`src/rtl/axi_result_writer.sv`:
```
// axi_result_writer
// Takes one 64-bit result row (eight bytes of C[row][*]) and writes it to the
// result matrix in memory as a single two-beat, 32-bit AXI INCR write burst.
// Only one row is held at a time; the block is ready again only after the
// write response has been collected and done has pulsed.
module axi_result_writer #(
  parameter logic [11:0] BASE_ADDR = 12'd0
) (
  input  logic        clk,
  input  logic        rst,

  input  logic        in_valid,
  output logic        in_ready,
  input  logic [2:0]  in_row,
  input  logic [63:0] in_data,

  output logic        busy,
  output logic        done,
  output logic        error,

  output logic [11:0] m_axi_awaddr,
  output logic [7:0]  m_axi_awlen,
  output logic [2:0]  m_axi_awsize,
  output logic [1:0]  m_axi_awburst,
  output logic [3:0]  m_axi_awcache,
  output logic        m_axi_awlock,
  output logic [2:0]  m_axi_awprot,
  output logic        m_axi_awvalid,
  input  logic        m_axi_awready,

  output logic [31:0] m_axi_wdata,
  output logic [3:0]  m_axi_wstrb,
  output logic        m_axi_wlast,
  output logic        m_axi_wvalid,
  input  logic        m_axi_wready,

  input  logic [1:0]  m_axi_bresp,
  input  logic        m_axi_bvalid,
  output logic        m_axi_bready
);

  typedef enum logic [2:0] {
    IDLE,
    ADDR,
    DATA,
    RESP,
    DONE
  } state_t;

  state_t      state_q;
  logic [2:0]  row_q;
  logic [63:0] data_q;
  logic        beat_q;
  logic        awvalid_q;
  logic        wvalid_q;
  logic        wlast_q;
  logic        bready_q;
  logic        busy_q;
  logic        done_q;
  logic        error_q;

  // Burst shape is fixed: two 4-byte beats, incrementing, all bytes enabled.
  assign m_axi_awlen   = 8'd1;
  assign m_axi_awsize  = 3'b010;
  assign m_axi_awburst = 2'b01;
  assign m_axi_awcache = 4'b0011;
  assign m_axi_awlock  = 1'b0;
  assign m_axi_awprot  = 3'b000;
  assign m_axi_wstrb   = 4'hF;

  // Each row is 8 bytes, so the row index becomes byte offset row*8; the add
  // is 12 bits wide so addresses past the top of the window wrap around.
  assign m_axi_awaddr = BASE_ADDR + {6'd0, row_q, 3'd0};

  // Low word goes out first, high word second; data_q and beat_q only change
  // on a handshake, so the beat on the bus is stable while the slave stalls.
  assign m_axi_wdata = beat_q ? data_q[63:32] : data_q[31:0];

  // Ready is withheld while reset is asserted and comes up as soon as it drops.
  assign in_ready = (state_q == IDLE) && !rst;

  assign m_axi_awvalid = awvalid_q;
  assign m_axi_wvalid  = wvalid_q;
  assign m_axi_wlast   = wlast_q;
  assign m_axi_bready  = bready_q;
  assign busy          = busy_q;
  assign done          = done_q;
  assign error         = error_q;

  // Transaction sequencer: every AXI-facing control output is a register that
  // is set or cleared on the same edge as the state change it belongs to.
  always_ff @(posedge clk or posedge rst) begin
    if (rst) begin
      state_q   <= IDLE;
      row_q     <= 3'd0;
      data_q    <= 64'd0;
      beat_q    <= 1'b0;
      awvalid_q <= 1'b0;
      wvalid_q  <= 1'b0;
      wlast_q   <= 1'b0;
      bready_q  <= 1'b0;
      busy_q    <= 1'b0;
      done_q    <= 1'b0;
      error_q   <= 1'b0;
    end else begin
      done_q <= 1'b0;
      case (state_q)
        IDLE: begin
          if (in_valid) begin
            row_q     <= in_row;
            data_q    <= in_data;
            beat_q    <= 1'b0;
            error_q   <= 1'b0;
            awvalid_q <= 1'b1;
            busy_q    <= 1'b1;
            state_q   <= ADDR;
          end
        end
        ADDR: begin
          if (m_axi_awready) begin
            awvalid_q <= 1'b0;
            wvalid_q  <= 1'b1;
            wlast_q   <= 1'b0;
            beat_q    <= 1'b0;
            state_q   <= DATA;
          end
        end
        DATA: begin
          if (m_axi_wready) begin
            if (!beat_q) begin
              beat_q  <= 1'b1;
              wlast_q <= 1'b1;
            end else begin
              wvalid_q <= 1'b0;
              wlast_q  <= 1'b0;
              bready_q <= 1'b1;
              state_q  <= RESP;
            end
          end
        end
        RESP: begin
          if (m_axi_bvalid) begin
            bready_q <= 1'b0;
            error_q  <= (m_axi_bresp != 2'b00);
            done_q   <= 1'b1;
            state_q  <= DONE;
          end
        end
        DONE: begin
          busy_q  <= 1'b0;
          state_q <= IDLE;
        end
        default: begin
          awvalid_q <= 1'b0;
          wvalid_q  <= 1'b0;
          wlast_q   <= 1'b0;
          bready_q  <= 1'b0;
          busy_q    <= 1'b0;
          state_q   <= IDLE;
        end
      endcase
    end
  end

endmodule

```
`config.mk`:
```
export PLATFORM = asap7
export DESIGN_NAME = axi_result_writer
export DESIGN_NICKNAME = d
export VERILOG_FILES = /design/src/rtl/axi_result_writer.sv
export SDC_FILE = /design/constraint.sdc
export NUM_CORES = 1
export LEC_CHECK = 0
export ABC_CLOCK_PERIOD_IN_PS = 1303
export BUFFER_PORTS_ARGS = -buffer_cell BUFx2_ASAP7_75t_R
export CAP_MARGIN = 10
export CORE_MARGIN = 1
export CORE_UTILIZATION = 35
export CORNER = WC
export DETAILED_ROUTE_END_ITERATION = 10
export PLACE_DENSITY = 0.58
export SYNTH_ARGS = -nofsm -noshare
export SYNTH_HDL_FRONTEND = slang
export SYNTH_SLANG_ARGS = --single-unit
```
`constraint.sdc`:
```
# times in ps, capacitances in fF
create_clock -name clk -period 1303 [get_ports clk]
set_clock_uncertainty 15 [all_clocks]
set_input_delay 130.3 -clock clk [delete_from_list [all_inputs] [get_ports clk]]
set_output_delay 130.3 -clock clk [all_outputs]
set_load 0.5 [all_outputs]
```
==> results of run 1 <==
[layer usage]
metal	routed length, um	up-vias	global-route usage [%]
M1	-	1486	-
M2	484	2155	15.54
M3	503	253	10.96
M4	133	78	3.261
M5	69	0	3.486
M6	0	0	0
M7	0	-	0
[logic make-up after synthesis]
kind of cell	after synthesis	share of synthesized area, %
buffers and inverters	76	9.398
flip-flops	78	50.83
AND/OR/NAND/NOR	111	17.04
AO/OA/AOI/OAI	124	22.58
other	2	0.1504
[worst reg2reg max path, delay by kind of cell (launching register included)]
family                 cells  stage delay (ps)
AND/OR/NAND/NOR            2              187
buffers and inverters      1              130
flip-flops                 1              158
AO/OA/AOI/OAI              2              138
[through the flow]
stage / cells / hold slack, ps / area (um2) / setup WS, ps
floorplan: 501 / 83.13 / 62.99 / 565.0
global route: 668 / 41.48 / 71.38 / 621.4
detailed placement: 655 / 86.23 / 69.87 / 672.2
CTS: 668 / 45.12 / 71.38 / 668.7
finish: 668 / 50.69 / 71.38 / 652.4
global placement: 655 / 85.97 / 69.87 / 674.9
[synth_stat cells (2+ instances only)]
library cell	number
DFFASRHQNx1	78
BUFx3	10
AO21x1	12
AND4x1	2
NAND2x1	66
BUFx6f	3
AND3x1	2
AOI21x1	34
BUFx2	47
AND2x2	35
OA211x2	3
INVx2	2
OA21x2	71
NOR2x1	2
INVx1	14
[final cells by class]
| class | count | area (um2) |
|---|---|---|
| timing repair buffer | 120 | 8.835 |
| fill | 871 | 91.71 |
| clock inverter | 1 | 0.07290 |
| multi-input combinational | 235 | 23.05 |
| inverter | 16 | 0.7727 |
| clock buffer | 12 | 1.443 |
| tie | 112 | 4.899 |
| sequential | 78 | 29.57 |
| tap | 94 | 2.741 |
[state kept, by name, summed over array words and instances, names as in the netlist]
signal         cells
done               1
beat_q             1
data_q            64
m_axi_bready       1
m_axi_wlast        1
state_q            3
m_axi_wvalid       1
m_axi_awvalid      1
row_q              3
busy               1
error              1
[layout by cell type (no fill, tap or decap)]
cell	synthesis	final
OAI21x1	1	1
AOI21x1	34	34
BUFx6f	3	1
AND3x1	2	2
AND4x1	2	2
OA21x2	71	71
BUFx3	10	1
OR2x2	1	1
TIELOx1	1	25
DFFASRHQNx1	78	78
INVx1	14	13
AND3x4	1	1
TIEHIx1	1	87
BUFx2	47	118
AO32x1	1	1
OA22x2	1	1
NAND2x2	1	1
AND2x2	35	35
AO21x1	12	12
INVx2	2	1
INVx3	0	3
BUFx4	0	9
AO33x2	1	1
NAND2x1	66	66
NOR2x1	2	2
OA211x2	3	3
BUFx8	0	3
OR3x1	1	1
[path summary, 6_finish.rpt]
| check | start | endpoint | slack [ps] |
|---|---|---|---|
| worst max register to register | state_q[1] | error | 652 |
| max in group asynchronous | rst | row_q[0] | 1033 |
| worst max-delay path | state_q[1] | error | 652 |
| worst min register to register | data_q[0] | data_q[0] | 86 |
| min in group asynchronous | rst | data_q[37] | 51 |
| worst min-delay path | m_axi_bvalid | done | 51 |
[power by group through the flow]
| stage | registers [W] | clock network (W) | logic (W) |
|---|---|---|---|
| 4_1_cts | 0.000117 | 0.0000343 | 0.000135 |
| 2_1_floorplan | 0.000115 | 0 | 0.000113 |
| 3_5_place_dp | 0.000119 | 0 | 0.000134 |
| 5_1_grt | 0.000119 | 0.0000362 | 0.000142 |
| 3_3_place_gp | 0.000118 | 0 | 0.000134 |
| 6_report | 0.000117 | 0.0000335 | 0.000134 |
==> flow_metrics.tcl, run 1 <==
set metrics [dict create \
    outcome "completed" \
    ios 152 \
    vias 3972 \
    die_x_um 14.89 \
    rsz0062_at_grt "no" \
    holdPathStages 2 \
    setup_tns_ps 0 \
    finalCritPeriodShare_pct 49.93 \
    power.switching_w 0.00009399 \
    cts_buffers 9 \
    clock_tree.root_cell "BUFx4" \
    p_per_area_nw_per_um2 3984 \
    slew_headroom_pct 16.29 \
    start_util_pct 35.67 \
    synth_top_area_cell "DFFASRHQNx1" \
    pwr-share-comb_pct 47.1 \
    synth_area_leaders "DFFASRHQNx1, OA21x2, NAND2x1" \
    gr-usage-all-layers_pct 6.656 \
    numPortBuffers 117 \
    leakagePower_nw 602.9 \
    antenna-diode-count 0 \
    synth_area_per_cell_um2 0.1488 \
    yosys_register_bits 78 \
    hold_path.class "in -> reg" \
    critPathMaxStageDelay_ps 158 \
    cp_num_buf_inv 1 \
    wl_mm 1.190 \
    drcViolationCount 0 \
    r2r_cells 5 \
    ant_nets 0 \
    worstMarginPinSlew_ps 267.9 \
    start_kind "register" \
    overflow 0 \
    yosysSeqAreaShare_pct 50.83 \
    yosysUniqueCellTypes 25 \
    htreeDepth 3 \
    crit_chain "AND3x4, NAND2x2, BUFx6f, AO21x1, OA21x2" \
    arrival_ps 704 \
    finalSetupViolations 0 \
    clockBufferDepth 2 \
    postCtsSetupBuffers 0 \
    post-route-util_pct 43.77 \
    p_int_w 0.0001898 \
    crit_slowest_cell "DFFASRHQNx1" \
    clkPwrFrac_pct 11.8 \
    drt_iter0_drc 60 \
    wl_per_cell_um 1.781 \
    grt_max_degree 100 \
    syn_to_final_growth_pct 22.71 \
    hold_violations 0 \
    grt_pass1_wl_mm 1.895 \
    clk_latency_ps 92 \
    seqPwrFrac_pct 41.2 \
    fmax_ghz 1.537 \
    async_reset_ff_share_pct 100.0 \
    report.final.slew_viol_count 0 \
    cap_violations 0 \
    synthFlopType "DFFASRHQNx1" \
    required_ps 1357 \
    core_um2 163.1 \
    gp_congestion 0.5404 \
    cts.clk_slew.worst_paths_ps 34 \
    hpwl_um 839.9 \
    hold_buffers 0 \
    fin_crit_ps 650.6 \
    ctsResizeCount 0 \
    num_rows 47 \
    grt_pass1_vias 3757 \
    worstPathMaxFanout 99 \
    firstDrtPassIters 3 \
    cts.sinks 78 \
    tritoncts "done" \
    fin_nets 647 \
    endpoint_kind "register" \
    die_y_um 14.89 \
    synth_top_area_share_pct 50.83 \
    totalPowerFinal_w 0.0002844 \
    cp.depth 5 \
    dieArea_um2 221.8 \
    vias_per_cell 5.946 \
    swShare_pct 33.05 \
    critPathTopFamily "simple AND/OR/NAND/NOR gates" \
    drive_gt1_share_pct 43.55 \
    ys_warn_count 1 \
    peakVddDrop_mv 0.9873 \
    syn_area_um2 58.17 \
    path_class "reg -> reg" \
    synth_cells 391 \
]
Power figures use the tool's default switching activity.
==> inputs of run 2 (changes only) <==
ABC_CLOCK_PERIOD_IN_PS = 620   (was 1303)
clock period = 620 ps   (was 1303 ps; I/O delays follow)
==> flow_metrics.tcl, run 2 (same netlist as run 1, synthesis figures left out) <==
set metrics [dict create \
    outcome "completed" \
    stdcell_count 752 \
    fmax_ghz 1.818 \
    dp_slack_ps 168.1 \
    die_x_um 14.89 \
    p_int_w 0.0004195 \
    core_um2 163.1 \
    vias_per_cell 5.735 \
    tritoncts "done" \
    fin_crit_ps 550.2 \
    arrival_ps 473 \
    p_per_area_nw_per_um2 7994 \
    leakagePower_nw 698.6 \
    setup_tns_ps 0 \
    finalCritPeriodShare_pct 88.73 \
    finalSetupViolations 0 \
    grt_max_degree 49 \
    ctsResizeCount 0 \
    wl_mm 1.251 \
    slew_headroom_pct 29.08 \
    start_kind "register" \
    drive_gt1_share_pct 50.76 \
    clk_latency_ps 91 \
    holdPathStages 3 \
    gp_congestion 0.5513 \
    num_rows 47 \
    drt_iter0_drc 85 \
    rsz0062_at_grt "no" \
    ios 152 \
    numPortBuffers 117 \
    peakVddDrop_mv 1.920 \
    worstPathMaxFanout 34 \
    cap_violations 0 \
    cts.clk_slew.worst_paths_ps 35 \
    reg_top3 "data_q x64, row_q x3, state_q x3" \
    hold_violations 0 \
    r2r_cells 4 \
    swShare_pct 32.66 \
    ant_nets 0 \
    overflow 0 \
    worst_slack_ps 69.85 \
    hold_path.class "in -> reg" \
    htreeDepth 3 \
    path_class "reg -> out" \
    endpoint_kind "output pin" \
    final_common_cell "BUFx2" \
    wl_per_cell_um 1.664 \
    power.switching_w 0.0002038 \
    dieArea_um2 221.8 \
    clkPwrFrac_pct 13.7 \
    drcViolationCount 0 \
    fin_nets 728 \
    report.final.slew_viol_count 0 \
    grt_pass1_vias 4248 \
    largest_reg_flops 64 \
    dp.cells 662 \
    syn_to_final_growth_pct 34.19 \
    gr-usage-all-layers_pct 7.004 \
    vias 4313 \
    clock_tree.root_cell "BUFx4" \
    grt_pass1_wl_mm 2.004 \
    pwr-share-comb_pct 47.4 \
    whs_ps 7.795 \
    antenna-diode-count 0 \
    regMostFlops "data_q" \
    worstMarginPinSlew_ps 226.9 \
    cts.sinks 78 \
    hpwl_um 896.1 \
    required_ps 543 \
    clockBufferDepth 2 \
    seqPwrFrac_pct 38.9 \
    placed_area_um2 70.64 \
    design_area_um2 78.06 \
    cts_buffers 9 \
    start_util_pct 35.67 \
    die_y_um 14.89 \
    firstDrtPassIters 4 \
    layout_common_cells "BUFx2, TIEHIx1, DFFASRHQNx1, OA21x2, NAND2x1" \
]
## run 2: path summary, 6_finish.rpt
path                                    from              end  slack, ps
worst min register to register     data_q[0]        data_q[0]         85
worst max-delay path                  beat_q  m_axi_wdata[14]         70
worst min-delay path            m_axi_bvalid             done          8
worst max register to register    state_q[0]       data_q[43]        166
min in group asynchronous                rst       data_q[38]          9
max in group asynchronous                rst       data_q[11]        403
## run 2: metal layers
| layer | wire length [um] | vias up | track usage, % |
|---|---|---|---|
| M7 | 0 | - | 0 |
| M6 | 0 | 0 | 0 |
| M5 | 69 | 0 | 3.302 |
| M4 | 110 | 77 | 2.820 |
| M3 | 554 | 243 | 12.76 |
| M2 | 516 | 2342 | 15.75 |
| M1 | - | 1651 | - |
## run 2: through the flow
stage	power, W	utilization, %
CTS	0.0006296	47.68
detailed placement	0.0005378	43.31
global placement	0.0005358	43.31
finish	0.0006240	47.86
floorplan	0.0004775	-
global route	0.0006520	47.86
## run 2: power by group through the flow
stage	Clock (W)	Sequential, W	Combinational (W)
2_1_floorplan	0	0.000241	0.000237
3_3_place_gp	0	0.000246	0.000290
3_5_place_dp	0	0.000246	0.000292
4_1_cts	0.0000874	0.000243	0.000299
5_1_grt	0.0000912	0.000247	0.000314
6_report	0.0000854	0.000243	0.000296
## run 2: repair_timing
item | in CTS | in global routing
endpoints found under the hold margin | 100 | 4
hold buffers | 70 | 4
setup buffers | 0 | 0
## run 2: layout make-up
cell class                 instances  area, um2
clock buffer                      15      1.954
clock inverter                     1    0.07290
fill                             870      85.03
inverter                          16     0.7727
multi-input combinational        235      23.05
sequential                        78      29.57
tap                               94      2.741
tie                              112      4.899
timing repair buffer             201      15.00
## run 2: worst max-delay path, cell delays in order, from the launching register on
cell and delay [ps]:
DFFASRHQNx1 153, INVx3 129, AOI21x1 44, BUFx2 41
==> inputs of run 3 (changes only) <==
--- a/constraint.sdc
+++ b/constraint.sdc
@@ -5,2 +5,2 @@
 set_output_delay 62 -clock clk [all_outputs]
-set_load 0.5 [all_outputs]
+set_load 2 [all_outputs]
==> flow_metrics.tcl, run 3 (same netlist as run 1, synthesis figures left out) <==
set metrics [dict create \
    cap_violations 0 \
    dp.cells 660 \
    required_ps 669 \
    drt_iter0_drc 85 \
    rr_startpoint "state_q[0]" \
    numPortBuffers 117 \
    path_class "reg -> reg" \
    start_util_pct 35.67 \
    postCtsSetupBuffers 0 \
    cts.sinks 78 \
    critPathLaunch "state_q[0]" \
    ant_nets 0 \
    ios 152 \
    die_y_um 14.89 \
    leakagePower_nw 678.2 \
    htreeDepth 3 \
    layout_common_cells "BUFx2, TIEHIx1, DFFASRHQNx1, OA21x2, NAND2x1" \
    vias 4318 \
    cp_num_buf_inv 1 \
    clockBufferDepth 2 \
    reg_top3 "data_q x64, row_q x3, state_q x3" \
    final_common_cell "BUFx2" \
    whs_ps 8.898 \
    worstMarginPinSlew_ps 232.0 \
    grt_pass1_vias 4232 \
    arrival_ps 549 \
    critPathMaxStageDelay_ps 148 \
    fin_crit_ps 499.6 \
    num_rows 47 \
    start_kind "register" \
    fin_nets 724 \
    fmax_ghz 2.002 \
    worstPathMaxFanout 48 \
    crit_slowest_cell "DFFASRHQNx1" \
    slew_headroom_pct 27.49 \
    p_per_area_nw_per_um2 8149 \
    outcome "completed" \
    syn_to_final_growth_pct 32.51 \
    drcViolationCount 0 \
    tritoncts "done" \
    finalCritPeriodShare_pct 80.58 \
    die_x_um 14.89 \
    critPathTopFamily "flip-flops" \
    rr_endpoint "data_q[47]" \
    reg2reg_slack_ps 120 \
    rsz0062_at_grt "no" \
    gp_congestion 0.5560 \
    hpwl_um 860.7 \
    design_area_um2 77.08 \
    gr-usage-all-layers_pct 6.928 \
    peakVddDrop_mv 1.428 \
    firstDrtPassIters 3 \
    nFillCells 874 \
    antenna-diode-count 0 \
    grt_pass1_wl_mm 1.993 \
    vias_per_cell 5.788 \
    wl_per_cell_um 1.664 \
    clk_latency_ps 93 \
    ctsResizeCount 0 \
    hold_violations 0 \
    crit_chain "AND3x4, NAND2x2, BUFx6f, OA21x2" \
    report.final.slew_viol_count 0 \
    wl_mm 1.241 \
    setup_tns_ps 0 \
    largest_reg_flops 64 \
    finalSetupViolations 0 \
    cts.clk_slew.worst_paths_ps 35 \
    overflow 0 \
    placed_area_um2 70.35 \
    r2r_cells 4 \
    stdcell_count 746 \
    drive_gt1_share_pct 50.31 \
    grt_max_degree 49 \
    endpoint "data_q[47]" \
    dieArea_um2 221.8 \
    regMostFlops "data_q" \
    hold_path.class "in -> reg" \
    cp.depth 4 \
    endpoint_kind "register" \
    cts_buffers 9 \
    core_um2 163.1 \
    clock_tree.root_cell "BUFx4" \
]
==> run 3: layout make-up <==
class	count	area (um2)	share of cell area, %
multi-input combinational	235	23.05	29.90
tap	94	2.741	3.556
tie	112	4.899	6.355
clock inverter	1	0.07290	0.09457
inverter	16	0.7727	1.002
clock buffer	13	1.414	1.835
sequential	78	29.57	38.36
timing repair buffer	197	14.57	18.90
==> run 3: worst min-delay path by stage <==
stage | cells past startpoint | startpoint | to | slack, ps
final | 3 | m_axi_bvalid | done | 9
after floorplan | 1 | m_axi_bvalid | done | 51
after CTS | 3 | m_axi_bvalid | done | 5
after detailed placement | 2 | busy | busy | 86
after global placement | 2 | m_axi_bvalid | done | 85
after global routing | 3 | m_axi_bvalid | done | 0.5
==> run 3: timing repair <==
action,4_1_cts,5_1_grt
endpoints found under the setup margin,0,0
endpoints found under the hold margin,102,0
hold buffers,72,0
==> run 3: tightest hold or removal path, delay by kind of cell <==
family / cells / cell delay (ps)
simple gates: 1 / 28
buf+inv: 2 / 53
==> run 3: per-stage QoR <==
step,worst slack [ps],utilization [%],power (W)
final,120.4,47.26,0.0006282
after CTS,121.1,47.26,0.0006330
after global placement,139.7,43.13,0.0005560
after global routing,102.0,47.26,0.0006554
after detailed placement,132.7,43.13,0.0005580
after floorplan,9.929,-,0.0005016
==> run 3: power breakdown <==
group	switching, W	total [W]	internal (W)
combinational	0.000147	0.000316	0.000168
clock	0.0000370	0.0000689	0.0000318
sequential	0.0000404	0.000244	0.000203
==> run 3: per-layer routing <==
| metal | global-route usage, % | wire length [um] | vias to the layer above |
|---|---|---|---|
| M1 | - | - | 1641 |
| M2 | 15.96 | 504 | 2324 |
| M3 | 12.04 | 537 | 274 |
| M4 | 2.803 | 125 | 79 |
| M5 | 3.632 | 74 | 0 |
| M6 | 0 | 0 | 0 |
| M7 | 0 | 0 | - |
